## src/rtl/divider_seq.sv

```systemverilog
// Iterative restoring divider: one quotient bit per cycle, result pulse W+1 cycles after accept.
// Define DIVIDER_SIGNED_EN for two's-complement operands (truncating toward zero).
module divider_seq #(
  parameter int W = 16
) (
  input  logic         clock,
  input  logic         reset,
  input  logic [W-1:0] in0,
  input  logic [W-1:0] in1,
  input  logic         valid_in,
  output logic         ready,
  output logic [W-1:0] out,
  output logic [W-1:0] rem,
  output logic         div_by_zero,
  output logic         valid_out
);

  localparam int CW = $clog2(W);

  typedef enum logic [1:0] {IDLE, RUN, DONE} state_t;

  state_t          state_reg, state_next;
  logic [W:0]      prem_reg;
  logic [W-1:0]    quot_reg;
  logic [W-1:0]    divisor_reg;
  logic [CW-1:0]   count_reg;
  logic            zero_reg;
  logic [W-1:0]    out_reg;
  logic [W-1:0]    rem_reg;
  logic            dbz_reg;

  logic            accept;
  logic [W+1:0]    shifted;
  logic [W+1:0]    trial;
  logic [W:0]      prem_next;
  logic [W-1:0]    quot_next;
  logic [W-1:0]    dvd_mag;
  logic [W-1:0]    dvs_mag;
  logic [W-1:0]    q_final;
  logic [W-1:0]    r_final;

  assign accept = valid_in && ready;

  always_ff @(posedge clock) begin
    if (reset) state_reg <= IDLE;
    else       state_reg <= state_next;
  end

  always_comb begin
    state_next = state_reg;
    case (state_reg)
      IDLE:    if (valid_in) state_next = RUN;
      RUN:     if (count_reg == '0) state_next = DONE;
      DONE:    state_next = IDLE;
      default: state_next = IDLE;
    endcase
  end

  always_comb begin
    ready     = (state_reg == IDLE);
    valid_out = (state_reg == DONE);
  end

  // Top bit of the shifted value is always 0, so trial[W+1] is the borrow of the subtraction.
  assign shifted   = {1'b0, prem_reg[W-1:0], quot_reg[W-1]} | {prem_reg[W], {(W+1){1'b0}}};
  assign trial     = shifted - {2'b00, divisor_reg};
  assign prem_next = trial[W+1] ? shifted[W:0] : trial[W:0];
  assign quot_next = {quot_reg[W-2:0], ~trial[W+1]};

`ifdef DIVIDER_SIGNED_EN
  logic sign_q_reg;
  logic sign_r_reg;

  assign dvd_mag = in0[W-1] ? -in0 : in0;
  assign dvs_mag = in1[W-1] ? -in1 : in1;

  always_ff @(posedge clock) begin
    if (reset) begin
      sign_q_reg <= 1'b0;
      sign_r_reg <= 1'b0;
    end else if (accept) begin
      sign_q_reg <= in0[W-1] ^ in1[W-1];
      sign_r_reg <= in0[W-1];
    end
  end

  // A zero divisor keeps the raw all-ones quotient regardless of sign.
  assign q_final = (sign_q_reg && !zero_reg) ? -quot_next : quot_next;
  assign r_final = sign_r_reg ? -prem_next[W-1:0] : prem_next[W-1:0];
`else
  assign dvd_mag = in0;
  assign dvs_mag = in1;
  assign q_final = quot_next;
  assign r_final = prem_next[W-1:0];
`endif

  always_ff @(posedge clock) begin
    if (reset) begin
      prem_reg    <= '0;
      quot_reg    <= '0;
      divisor_reg <= '0;
      count_reg   <= '0;
      zero_reg    <= 1'b0;
      out_reg     <= '0;
      rem_reg     <= '0;
      dbz_reg     <= 1'b0;
    end else if (accept) begin
      quot_reg    <= dvd_mag;
      divisor_reg <= dvs_mag;
      prem_reg    <= '0;
      count_reg   <= CW'(W - 1);
      zero_reg    <= (in1 == '0);
    end else if (state_reg == RUN) begin
      prem_reg  <= prem_next;
      quot_reg  <= quot_next;
      count_reg <= count_reg - CW'(1);
      if (count_reg == '0) begin
        out_reg <= q_final;
        rem_reg <= r_final;
        dbz_reg <= zero_reg;
      end
    end
  end

  assign out         = out_reg;
  assign rem         = rem_reg;
  assign div_by_zero = dbz_reg;

endmodule

```

## config.mk

```make
export PLATFORM = ihp-sg13g2
export DESIGN_NAME = divider_seq
export DESIGN_NICKNAME = d
export VERILOG_FILES = /design/src/rtl/divider_seq.sv
export SDC_FILE = /design/constraint.sdc
export NUM_CORES = 1
export LEC_CHECK = 0
export BUFFER_PORTS_ARGS = -buffer_cell sg13g2_buf_2
export CORE_MARGIN = 30
export CORE_UTILIZATION = 30
export DETAILED_ROUTE_END_ITERATION = 8
export PLACE_DENSITY = 0.44
export SYNTH_ARGS = -nofsm -noshare
export SYNTH_HDL_FRONTEND = slang
export SYNTH_SLANG_ARGS = --single-unit
```

## constraint.sdc

```tcl
create_clock -name clock -period 2.45 [get_ports clock]
set_input_delay 0.3675 -clock clock [delete_from_list [all_inputs] [get_ports clock]]
set_output_delay 0.3675 -clock clock [all_outputs]
set_load 0.02 [all_outputs]
```

# [Word level (Yosys, flattened, before mapping)]
# Cells that the tools add are included.
[op_classes] add_sub_neg=2 n_eq_ne=4 reduce_logical=8 n_bitwise=3 muxes=8
[op_table] cell="2-to-1 mux 16 bit" n=2
[op_table] cell="bitwise OR 17 x 18 -> 18 bit" n=1
[op_table] cell="subtractor 18 x 16 -> 18 bit" n=1
[op_table] cell="2-to-1 mux 17 bit" n=1
[op_table] cell="zero test 16 bit" n=1
[op_table] cell="2-to-1 mux 4 bit" n=2
[op_table] cell="zero test 4 bit" n=1
[op_table] cell="2-to-1 mux 2 bit" n=2
[op_table] cell="case mux 2 bit (2 select lines)" n=1
[op_table] cell="subtractor 4 x 1 -> 4 bit, second input constant" n=1
[op_table] cell="AND reduction 3 bit" n=1
[op_table] cell="== test 2 x 1 -> 1 bit, second input constant" n=1
[op_table] cell="== test 2 bit, second input constant" n=1
[op_table] cell="zero test 2 bit" n=1
[op_table] cell="inequality test 2 x 1 -> 1 bit, second input constant" n=1
[op_table] cell="inequality test 2 bit, second input constant" n=1
[op_table] cell="NOT 1 bit" n=2
[op_table] cell="AND reduction 2 bit" n=1
[op_table] cell="nonzero test 2 bit" n=1
[op_table] cell="OR reduction 2 bit" n=1
[op_table] cell="logical AND 1 bit" n=1
[word_totals] register_bits=89 output_inout_bits=35 in_bits=35 elab_cells=34

# [Logic depth before layout (Yosys ltp)]
# Gate-level depths: netlist of the first run.
[depth] ltp_word=5 mapped_depth=14 ltp_nobuf=10

# [Worst setup path before layout of the first run]
# No wires, ideal clock.
[synth_timing] path_kind="register -> register" from="reg prem_reg[7]" to="reg prem_reg[14]" slack_ns=0.470 path_stages_with_launch=15 n_path_buf=4 required_time_ns=2.323 period_less_slack_ns=1.980 setup_time_ns=0.127 t_arrival_ns=1.854 cell_sequence="dfrbpq_1 -> nor2b_2 -> o21ai_1 -> o21ai_1 -> nand3b_1 -> buf_4 -> a221oi_1 -> nor4_2 -> o21ai_1 -> buf_4 -> and2_2 -> buf_8 -> buf_16 -> a21oi_1 -> nor3_2"
[synth_between] elab_chain_len=3
[synth_lines] item="start, declared" line_no="23" rtl="logic [W:0] prem_reg;"
[synth_lines] item="start signal, assigned" line_no="114" rtl="prem_reg <= prem_next;"
[synth_lines] item="bitwise OR 17 x 18 -> 18 bit" line_no="65" rtl="assign shifted = {1'b0, prem_reg[W-1:0], quot_reg[W-1]} | {prem_reg[W], {(W+1){1'b0}}};"
[synth_lines] item="subtractor 18 x 16 -> 18 bit" line_no="66" rtl="assign trial = shifted - {2'b00, divisor_reg};"
[synth_lines] item="2-to-1 mux 17 bit" line_no="67" rtl="assign prem_next = trial[W+1] ? shifted[W:0] : trial[W:0];"
# No other way between the ends.
# A chain may end at the register's enable or synchronous reset.

# [Final worst setup path of the first run]
[layout_timing] from="reg divisor_reg[0]" to="reg rem_reg[12], in the netlist rem[12]"
[layout_between] elab_chain_len=2
[layout_lines] item="start, declared" line_no="25" rtl="logic [W-1:0] divisor_reg;"
[layout_lines] item="start signal, assigned" line_no="109" rtl="divisor_reg <= dvs_mag;"
[layout_lines] item="subtractor 18 x 16 -> 18 bit" line_no="66"
[layout_lines] item="2-to-1 mux 17 bit" line_no="67"
[layout_lines] item="end signal, assigned" line_no="119" rtl="rem_reg <= r_final;"
[layout_lines] item="end, declared" line_no="29" rtl="logic [W-1:0] rem_reg;"
# No other way between the ends.

==> run summary, run 1 <==
Fin Clk Skew: 0.01448 ns
RSZ-0062 raised after global routing: false
P_int: 3.376 mW
CP Cell Sequence: nor2b_1 -> a221oi_1 -> or2_1 -> a221oi_1 -> a21o_1 -> nand3_1 -> and3_1 -> a221oi_1 -> and4_1 -> nor3_2
Status: finished, violations left
Clock share of power: 33.6%
End-of-flow core utilization: 37.21%
Clock Tree Root: buf_8
TritonCTS buffer count: 17
Synthesized instance count: 600
CTS tree: built
Uppermost layer routed: Metal4
Total GRT Usage: 5.204%
Post-layout net count: 825
Initial antenna violation count: 0
Largest net degree at the start of global routing: 17
Via density: 5.755
Crit path top cell by count: a221oi_1
Final Cycle Share: 92.54%
Clock edge transition at the registers on the reported setup and hold paths: 0.03 ns
Hold buffer count at cts: 0
WHS Path Cells: 3
Setup Slack @ Placement: 0.1827 ns
Placed wire-length estimate: 17160 um
Die Span Y: 235.8 um
H-tree depth: 4
Placeable Area: 30460 um^2
Reg2Reg Depth: 10
Max-fanout violation count: 1
Cell Pwr Density: 383.7 nW/um^2
IO Count: 70
Crit path kind: reg2reg
Top cells by area, synth: dfrbpq_1 47%, a21oi_1 9.7%, nand2_1 7.8%, o21ai_1 4.4%, buf_1 3.0%
Max frequency: 0.4411 GHz
Sw frac: 22.35%
Synth Warn #: 1
Worst EP required: 2.63 ns
Sequential cell area fraction in the yosys report: 47.03%
Metal4 Routed Length: 426 um
Post-synth top area cell: dfrbpq_1
Critical-path top delay cell: a221oi_1
Area growth syn-to-layout: 22.27%
Metal2 wire length: 10670 um
Failing checks: max-fanout violations
Sw Pwr: 0.9722 mW
Share of cells above drive strength 1: 13.46%
Relative slew margins: 83.74%
Routed Antenna Nets: 0
First-pass GRT wire length: 32510 um
Max reg flops: 17
Worst r2r src: divisor_reg[0]
CP max FO: 4
# fillers: 1982
Setup-failing EPs final: 0
Final-report hold violation count: 0
CP max stage delay: 0.35 ns
Synth unique cells: 37
Iter 0 DRT Violations: 172
Clock latency at the later pin of the worst-skew pair: 0.31 ns
DRC errors left: 0
PnR worst setup slack: 0.1827 ns
Power Total: 4.349 mW
Reg2Reg Setup Slack: 0.18 ns
Max Cap Viol: 0
Grt total ovfl: 0
Die W: 235.8 um
Num rows: 46
Die ar.: 55600 um^2
Number of diodes: 0
Vias: 4575
Comb pwr share: 16.8%
Maximum VDD drop: 0.01118 V
Flops & latches, synth: 89
Static Leak: 1242 nW
GPL Wtd Cong: 0.5022
Endpoint type of the worst setup path: register
Tapcells: 0
Port-buffer cells: 69
Initial Util: 30.43%
Min-delay src: in1[0]
Critical R2R Capture: rem[12]
Synth top area share: 47.03%
Wire length on Metal3: 9867 um
Overall routed net length: 20960 um
Endpoint, Worst Hold: divisor_reg[0]
Pre-Repair DR Iteration Count: 4
WL/cell: 26.37 um
Reg power frac: 49.6%
Clock buffer depth: 2
HP Class: in2reg
Worst-margin pin slew: 0.4077 ns
Fin. max-slew vios: 0
Min Tclk post-route: 2.267 ns
CP arrival: 2.45 ns
TNS Setup: 0 ns
Vias in the first global route: 4813
Worst setup SP type: register
Post-Syn Area: 9272 um^2
Sink Count: 89
Syn_area_per_cell: 15.45 um^2
-- cells in the mapped netlist (all sizes together) --
library cell    n
o21ai          45
nor2           15
xor2            9
a22oi          17
nand4          11
tiehi           1
a21oi         100
nand2          99
nor4           15
nor3           11
or3             2
and3            2
inv            16
xnor2          16
a221oi         11
or4             1
nand3          21
mux2            2
dfrbpq         89
and2           11
or2             5
buf            45
nand2b         22
nor2b          14
and4            6
a21o           10
nand3b          4
-- how the worst max path moves through the flow --
| stage | cells after the start | endpoint | start | slack (ns) |
|---|---|---|---|---|
| finish | 10 | rem[12] | divisor_reg[0] | 0.18 |
| global route | 10 | rem[12] | divisor_reg[0] | 0.0003 |
| detailed placement | 12 | prem_reg[3] | prem_reg[7] | 0.18 |
| floorplan | 14 | prem_reg[14] | prem_reg[7] | 0.47 |
| CTS | 12 | prem_reg[3] | prem_reg[7] | 0.16 |
| global placement | 10 | rem[12] | divisor_reg[0] | 0.25 |
-- cells by family (layout without fill, tap and decap cells) --
kind of cell    count (synthesis)  after routing  share of synthesized area [%]
compound gates                183            183                          19.33
xor+xnor                       25             25                          3.914
buf+inv                        61            168                          5.813
flops                          89             89                          47.03
mux                             2              2                         0.3914
other cells                     1             89                        0.07828
simple gates                  239            239                          23.45
-- final cells by class --
class / instances / area, um^2 / share of cell area, %
multi-input cells: 449 / 4365 / 38.51
flip-flops and latches: 89 / 4360 / 38.46
repair buffers: 128 / 1090 / 9.619
clock buffers: 17 / 749.3 / 6.610
tie cells: 89 / 645.9 / 5.698
inverters: 16 / 87.09 / 0.7682
clock inverters: 7 / 38.10 / 0.3361
-- critical path, delay by kind of cell, from the launching register on --
kind	cells	cell delay, ns
AO/OA/AOI/OAI	4	1.00
AND/OR/NAND/NOR	6	0.93
flip-flops	1	0.20
-- placed cells by master (no fill, tap or decap), types with 9 or more instances in the layout --
cell      synthesis  layout
a21o_1           10      10
a21oi_1          99      99
a221oi_1         11      11
a22oi_1          17      17
and2_1           10      10
buf_1            38      53
buf_16            2      16
buf_2             1      72
dfrbpq_1         89      89
inv_1            16      23
nand2_1          99      99
nand2b_1         22      22
nand3_1          21      21
nand4_1          11      11
nor2_1           15      15
nor2b_1          13      13
nor4_1           12      12
o21ai_1          45      45
tiehi             1      89
xnor2_1          16      16
xor2_1            9       9
-- power by group through the flow --
stage	logic [mW]	clock network [mW]	registers [mW]
after floorplan	0.595	0	2.16
after global placement	0.727	0	2.18
after detailed placement	0.730	0	2.18
after CTS	0.734	1.49	2.16
after global routing	0.815	1.56	2.17
final	0.730	1.46	2.16
-- what timing repair did --
item	4_1_cts	5_1_grt
resized for setup	0	1
endpoints found under the setup margin	0	17
setup buffers	0	3
-- metal layers --
metal | GRT usage (%) | vias to the layer above
Metal5 | 0 | -
Metal2 | 12.29 | 2046
Metal3 | 8.860 | 61
Metal4 | 0 | 0
Metal1 | - | 2468
-- metrics by stage --
stage	hold WS, ns	std cells	cell area, um^2
finish	0.2372	795	11340
global placement	0.2858	768	10520
global route	0.1805	795	11340
CTS	0.2269	792	11310
floorplan	0.2722	688	9910
detailed placement	0.2891	768	10520
Power figures use the tool's default switching activity.
==> run 2: changes to the inputs <==
ABC_AREA = 1   (was default)
==> run 2 against run 1 <==
Effect of this change: the flow still finishes with violations (max-fanout violations); synthesized cell count shrank 3.7%; worst hold slack got worse by 0.024 ns; clock skew fell by 0.010 ns; fmax up 1.8%; register-to-register slack better by 0.04 ns; first-iteration DRC count shrank 24%; setup slack better by 0.039 ns; sequential share of layout area increased by 1.2 points; cell count is 2.1% lower; die area fell by 4.0%.
==> run summary, run 2 <==
Status: finished, violations left
Failing checks: max-fanout violations
Placed wire-length estimate: 15490 um (-9.7%)
Num rows: 45 (-2.2%)
First-pass GRT wire length: 29870 um (-8.1%)
Most used DFF post-synth: dfrbpq_1
Sw Pwr: 0.8944 mW (-8.0%)
Synth unique cells: 29 (-22%)
Top cells by area, synth: dfrbpq_1 50%, nand2_1 7.0%, nand2_2 6.2%, a21oi_1 6.0%, nor2_1 4.4%
Clock latency at the later pin of the worst-skew pair: 0.30 ns (about the same)
Number of diodes: 0 (unchanged)
Max frequency: 0.4488 GHz (+1.8%)
Overall routed net length: 19560 um (-6.7%)
Grt total ovfl: 0 (unchanged)
Endpoint, Worst Hold: zero_reg
Pre-Repair DR Iteration Count: 4 (unchanged)
Die W: 231.1 um (-2.0%)
TritonCTS buffer count: 17 (unchanged)
Static Leak: 1165 nW (-6.2%)
H-tree depth: 4 (unchanged)
Wire length on Metal3: 9360 um (-5.1%)
Sink Count: 89 (unchanged)
Post-Syn Area: 8778 um^2 (-5.3%)
Clock edge transition at the registers on the reported setup and hold paths: 0.03 ns (about the same)
Clock buffer depth: 2 (unchanged)
Clock share of power: 34.8% (+1.2 points)
Max reg flops: 17 (unchanged)
Sw frac: 21.32% (-1.0 points)
Worst r2r src: divisor_reg[0]
Reg power frac: 51.0% (+1.4 points)
Reg2Reg Setup Slack: 0.22 ns (+0.04 ns)
Mux contribution to synthesized area: 0% (-0.39 points)
DRC errors left: 0 (unchanged)
Max Cap Viol: 0 (unchanged)
CP max stage delay: 0.20 ns (-0.15 ns)
Fin. max-slew vios: 0 (unchanged)
TNS Setup: 0 ns (unchanged)
Final-report hold violation count: 0 (unchanged)
GPL Wtd Cong: 0.5212 (+3.8%)
Syn_area_per_cell: 15.19 um^2 (-1.7%)
Via density: 5.359 (-6.9%)
Post-synth top area cell: dfrbpq_1
Min-delay src: reset
Relative slew margins: 87.23% (+3.5 points)
Post-layout net count: 808 (-2.1%)
RSZ-0062 raised after global routing: true
Most frequent cells in the layout: 89 x tiehi, 86 x dfrbpq_1, 76 x nand2_1, 70 x buf_2, 59 x nand2_2
Cell Pwr Density: 381.4 nW/um^2 (-0.58%)
Die ar.: 53390 um^2 (-4.0%)
Most numerous cell in the Yosys netlist: dfrbpq_1
Sequential cell area fraction in the yosys report: 49.67% (+2.6 points)
Synthesized-area fraction occupied by xor and xnor cells: 2.480% (-1.4 points)
Vias: 4169 (-8.9%)
WL/cell: 25.14 um (-4.6%)
HP Class: in2reg
CP Cell Sequence: inv_4 -> nor2_2 -> o21ai_1 -> nand2_2 -> nand2_2 -> nand2_2 -> nand3_1 -> nand3_1 -> nand2_2 -> nand3_1 -> nand2_2 -> nand3_1 -> nand2_2 -> nand3_1 -> nand2_2 -> nand3_1 -> nand2_2 -> nand2_2 -> nand3_1 -> nand2_2 -> buf_8 -> o21ai_1 -> a21oi_1
Hold buffer count at cts: 0 (unchanged)
Port-buffer cells: 69 (unchanged)
Synth top area share: 49.67% (+2.6 points)
WHS Path Cells: 2 (-1)
Min Hold Slack: 0.2134 ns (-0.02381 ns)
Initial Util: 30.28% (-0.15 points)
Critical R2R Capture: prem_reg[15]
Initial antenna violation count: 0 (unchanged)
Vias in the first global route: 4499 (-6.5%)
Metal2 wire length: 10110 um (-5.2%)
Clock Tree Root: buf_8
Tapcells: 0 (unchanged)
Comb pwr share: 14.2% (-2.6 points)
Fin Clk Skew: 0.004162 ns (-0.01032 ns)
IO Count: 70 (unchanged)
Total GRT Usage: 4.971% (-0.23 points)
Flops & latches, synth: 89 (unchanged)
Commonest non-fill, non-tap cell in the layout: tiehi
Register area: 4365 um^2 (+0.12%)
Crit path top cell by count: nand2_2
End-of-flow core utilization: 37.95% (+0.73 points)
Area of the multi-input gates: 3836 um^2 (-12%)
Endpoint type of the worst setup path: register
Max-fanout violation count: 1 (unchanged)
Routed Antenna Nets: 0 (unchanged)
Worst EP required: 2.62 ns (about the same)
Metal4 Routed Length: 89 um (-79%)
Crit path kind: reg2reg
Synth Warn #: 1 (unchanged)
Final Cycle Share: 90.94% (-1.6 points)
Post-synthesis compound-gate area fraction: 16.78% (-2.5 points)
Power Total: 4.196 mW (-3.5%)
Setup-failing EPs final: 0 (unchanged)
Maximum VDD drop: 0.006132 V (-45%)
Min Tclk post-route: 2.228 ns (-0.03920 ns)
Reg2Reg Depth: 23 (+13)
Simple logic cell fraction of the synthesized area: 23.87% (+0.43 points)
Worst setup SP type: register
# fillers: 1913 (-3.5%)
CP max FO: 5 (+1)
Synthesized instance count: 578 (-3.7%)
P_int: 3.300 mW (-2.3%)
Area growth syn-to-layout: 25.30%
Top cells by count, synth: 89 x dfrbpq_1, 85 x nand2_1, 58 x a21oi_1
Largest net degree at the start of global routing: 17 (unchanged)
CTS tree: built
Share of cells above drive strength 1: 23.14% (+9.7 points)
Iter 0 DRT Violations: 130 (-24%)
Critical-path top delay cell: dfrbpq_2
Main combinational cell family by area after synthesis: simple AND/OR/NAND/NOR gates
Worst-margin pin slew: 0.3202 ns (-0.08750 ns)
CP arrival: 2.40 ns (-0.05 ns)
Die Span Y: 231.1 um (-2.0%)
Placeable Area: 28990 um^2 (-4.9%)
-- run 2: changes by cell type after synthesis, moves of 12 or more --
cell / delta
nor2_1: +38
nand2_2: +50
nand2_1: -14
inv_1: +31
a22oi_1: -12
a21oi_2: +19
a21oi_1: -41
-- run 2: cell type report --
class / count / area share, %
inverters: 49 / 2.491
repair buffers: 125 / 9.914
clock buffers: 17 / 6.813
tie cells: 89 / 5.873
flip-flops and latches: 89 / 39.69
clock inverters: 7 / 0.3464
multi-input cells: 402 / 34.87
-- run 2: kinds of logic (layout without fill, tap and decap cells) --
logic type / after synthesis / after routing
flops: 89 / 89
buf+inv: 86 / 198
simple gates: 247 / 247
xor+xnor: 15 / 15
compound gates: 140 / 140
other cells: 1 / 89
-- run 2: how the worst max path moves through the flow --
stage          slack [ns]      endpoint           start
5_1_grt             -0.06  prem_reg[15]  divisor_reg[1]
6_report             0.22  prem_reg[15]  divisor_reg[0]
2_1_floorplan        0.48       rem[10]  divisor_reg[0]
4_1_cts              0.12  prem_reg[15]    quot_reg[15]
3_3_place_gp         0.17       rem[15]    quot_reg[15]
3_5_place_dp         0.13  prem_reg[15]    quot_reg[15]
-- run 2: power by group through the flow --
stage / clock network, mW / registers (mW) / logic [mW]
CTS: 1.49 / 2.14 / 0.565
finish: 1.46 / 2.14 / 0.595
global placement: 0 / 2.16 / 0.562
detailed placement: 0 / 2.16 / 0.563
global route: 1.55 / 2.15 / 0.668
floorplan: 0 / 2.16 / 0.388
-- run 2: per-layer routing --
| metal | vias to the layer above | share of wire (%) | global-route usage (%) |
|---|---|---|---|
| Metal5 | - | 0 | 0 |
| Metal4 | 0 | 0.46 | 0 |
| Metal3 | 24 | 48 | 8.656 |
| Metal2 | 1870 | 52 | 11.50 |
| Metal1 | 2275 | - | - |
-- run 2: critical path: cells and delay by family, from the launching register on --
family	cells	cell delay, ns
DFF	1	0.20
AOI/OAI and AO/OA	3	0.38
and+or+nand+nor	18	1.37
buffers and inverters	2	0.15
-- run 2: through the flow --
stage          setup WS (ns)  area [um^2]  instances
2_1_floorplan         0.4763         9417        666
3_3_place_gp          0.1749        10040        741
3_5_place_dp          0.1345        10040        741
4_1_cts               0.1239        10820        765
5_1_grt             -0.06038        11000        778
6_report              0.2219        11000        778
-- run 2: what timing repair did --
action	4_1_cts	5_1_grt
endpoints found under the setup margin	0	32
gates resized for setup	0	20
setup buffers	0	13
==> run 3: changes to the inputs <==
CELL_PAD_IN_SITES_DETAIL_PLACEMENT = 1   (was default)
CELL_PAD_IN_SITES_GLOBAL_PLACEMENT = 2   (was default)
PLACE_DENSITY = 0.64   (was 0.44)
==> run 3 against run 2 <==
Effect of this change: the run still ends with max-fanout violations unresolved; sequential power about the same; non-clock buffer count unchanged; largest cell class unchanged; cell count stayed put; wire length is 8.0% higher; clock power hardly changed; total power fell by 0.22%; largest power group unchanged; die area is the same; core utilization decreased by 0.17 points; flip-flop and latch count unchanged; global-route usage increased by 0.39 points.
==> run summary, run 3 (same netlist as run 2, synthesis figures left out) <==
CP max FO: 5 (unchanged)
Largest net degree at the start of global routing: 17 (unchanged)
IO Count: 70 (unchanged)
Endpoint type of the worst setup path: register
Max frequency: 0.4422 GHz (-1.5%)
First-pass GRT wire length: 32300 um (+8.1%)
P_int: 3.296 mW (-0.12%)
H-tree depth: 4 (unchanged)
TNS Setup: 0 ns (unchanged)
Sw Pwr: 0.8892 mW (-0.58%)
Reg2Reg Setup Slack: 0.19 ns (-0.03 ns)
Pre-Repair DR Iteration Count: 4 (unchanged)
Routed Antenna Nets: 0 (unchanged)
GPL Wtd Cong: 0.5213 (about the same)
Worst r2r src: quot_reg[15]
Crit path kind: reg2reg
Clock latency at the later pin of the worst-skew pair: 0.30 ns (about the same)
WHS Path Cells: 2 (unchanged)
Worst EP required: 2.62 ns (about the same)
Sw frac: 21.24% (-0.077 points)
Die W: 231.1 um (unchanged)
Initial Util: 30.28% (unchanged)
HP Class: in2reg
Min Tclk post-route: 2.261 ns (+0.03323 ns)
Relative slew margins: 82.76% (-4.5 points)
Min-delay src: reset
Vias: 4207 (+0.91%)
Clock buffer depth: 2 (unchanged)
Comb pwr share: 14.0% (-0.2 points)
Cell Pwr Density: 382.3 nW/um^2 (+0.22%)
DRC errors left: 0 (unchanged)
Fin. max-slew vios: 0 (unchanged)
Iter 0 DRT Violations: 147 (+13%)
Static Leak: 1109 nW (-4.8%)
Critical R2R Capture: rem[15]
Commonest non-fill, non-tap cell in the layout: tiehi
Final instance area: 10950 um^2 (-0.45%)
# fillers: 2123 (+11%)
Total GRT Usage: 5.366% (+0.39 points)
Port-buffer cells: 69 (unchanged)
CTS tree: built
Final-report hold violation count: 0 (unchanged)
RSZ-0062 raised after global routing: true
Number of diodes: 0 (unchanged)
Initial antenna violation count: 0 (unchanged)
Status: finished, violations left
Via density: 5.407 (+0.91%)
CP arrival: 2.43 ns (+0.03 ns)
Max-fanout violation count: 1 (unchanged)
Final Cycle Share: 92.30% (+1.4 points)
Failing checks: max-fanout violations
Clock share of power: 34.8% (about the same)
Most Crowded Layer GR: Metal2
Vias in the first global route: 4653 (+3.4%)
Reg2Reg Depth: 22 (-4.3%)
Num rows: 45 (unchanged)
Max reg flops: 17 (unchanged)
Die Span Y: 231.1 um (unchanged)
Fin Clk Skew: 0.003320 ns (-0.0008427 ns)
Share of cells above drive strength 1: 21.59% (-1.5 points)
Area growth syn-to-layout: 24.74%
Setup-failing EPs final: 0 (unchanged)
TritonCTS buffer count: 17 (unchanged)
Post-DP Area: 10050 um^2 (about the same)
Metal2 usage in global routing: 12.98% (+1.5 points)
Grt total ovfl: 0 (unchanged)
Post-layout net count: 808 (unchanged)
Worst setup SP type: register
Max Cap Viol: 0 (unchanged)
Worst-margin pin slew: 0.4323 ns (+0.1121 ns)
Clock edge transition at the registers on the reported setup and hold paths: 0.03 ns (about the same)
Metal3 usage in global routing: 8.897% (+0.24 points)
Maximum VDD drop: 0.05412 V (+780%)
Placed wire-length estimate: 16980 um (+9.6%)
Overall routed net length: 21120 um (+8.0%)
Placeable Area: 28990 um^2 (unchanged)
WL/cell: 27.15 um (+8.0%)
Hold buffer count at cts: 0 (unchanged)
Metal4 usage: 0% (unchanged)
Sink Count: 89 (unchanged)
Most frequent cells in the layout: 89 x tiehi, 86 x dfrbpq_1, 85 x nand2_1, 70 x buf_2, 58 x a21oi_1
Clock Tree Root: buf_8
Endpoint, Worst Hold: count_reg[3]
Reg power frac: 51.2% (+0.2 points)
Tapcells: 0 (unchanged)
Die ar.: 53390 um^2 (unchanged)
-- run 3: how the worst max path moves through the flow --
stage                         startpoint            to  slack [ns]  cells after the start
final                       quot_reg[15]       rem[15]        0.19                     22
after CTS                   quot_reg[15]  prem_reg[12]        0.11                     25
after floorplan           divisor_reg[0]       rem[10]        0.48                     25
after global routing        quot_reg[15]       rem[15]       -0.04                     22
after global placement      quot_reg[15]  prem_reg[12]        0.20                     23
after detailed placement    quot_reg[15]  prem_reg[12]        0.13                     25
-- run 3: what timing repair did --
item | 4_1_cts | 5_1_grt
endpoints found under the setup margin | 0 | 35
resized for setup | 0 | 9
setup buffers | 0 | 10
-- run 3: metal layers --
metal	part of all wire, %	wire [um]
Metal5	0	0
Metal2	53	11300
Metal3	46	9737
Metal4	0.42	89
-- run 3: area by class of cell --
cell class                      instances  area [um^2]  share of cell area [%]
Sequential cell                        89         4365                   39.87
Multi-Input combinational cell        402         3787                   34.58
Timing Repair Buffer                  125         1090                   9.959
Clock buffer                           17        749.3                   6.843
Tie cell                               89        645.9                   5.899
Inverter                               49        274.0                   2.502
Clock inverter                          7        38.10                  0.3480
-- run 3: worst max-delay path, stage by stage, from the launching register on --
cell,delay (ns)
dfrbpq_2,0.21
nor2_2,0.06
o21ai_1,0.15
nand2_2,0.07
nand2_2,0.05
nand2_2,0.05
nand3_1,0.05
nand3_1,0.12
nand2_2,0.07
nand3_1,0.11
nand2_2,0.06
nand3_1,0.11
nand2_2,0.05
nand3_1,0.10
nand2_2,0.06
nand3_1,0.09
nand2_2,0.05
nand2_2,0.06
nand3_1,0.10
nand2_2,0.13
buf_8,0.11
o21ai_1,0.16
a21oi_1,0.10
-- run 3: power by group through the flow --
stage	clock [mW]	combinational, mW	sequential (mW)
3_5_place_dp	0	0.566	2.16
6_report	1.46	0.587	2.14
5_1_grt	1.56	0.663	2.15
2_1_floorplan	0	0.388	2.16
3_3_place_gp	0	0.560	2.16
4_1_cts	1.50	0.570	2.14
-- run 3: per-stage QoR --
stage	power [mW]	instances	hold WS, ns	utilization [%]	setup WS (ns)
after global routing	4.370	778	0.2451	37.78	-0.04459
after floorplan	2.547	666	0.2663	-	0.4763
after detailed placement	2.727	744	0.2833	34.66	0.1278
final	4.186	778	0.2534	37.78	0.1887
after CTS	4.208	768	0.2397	37.38	0.1098
after global placement	2.719	744	0.2907	34.66	0.2002
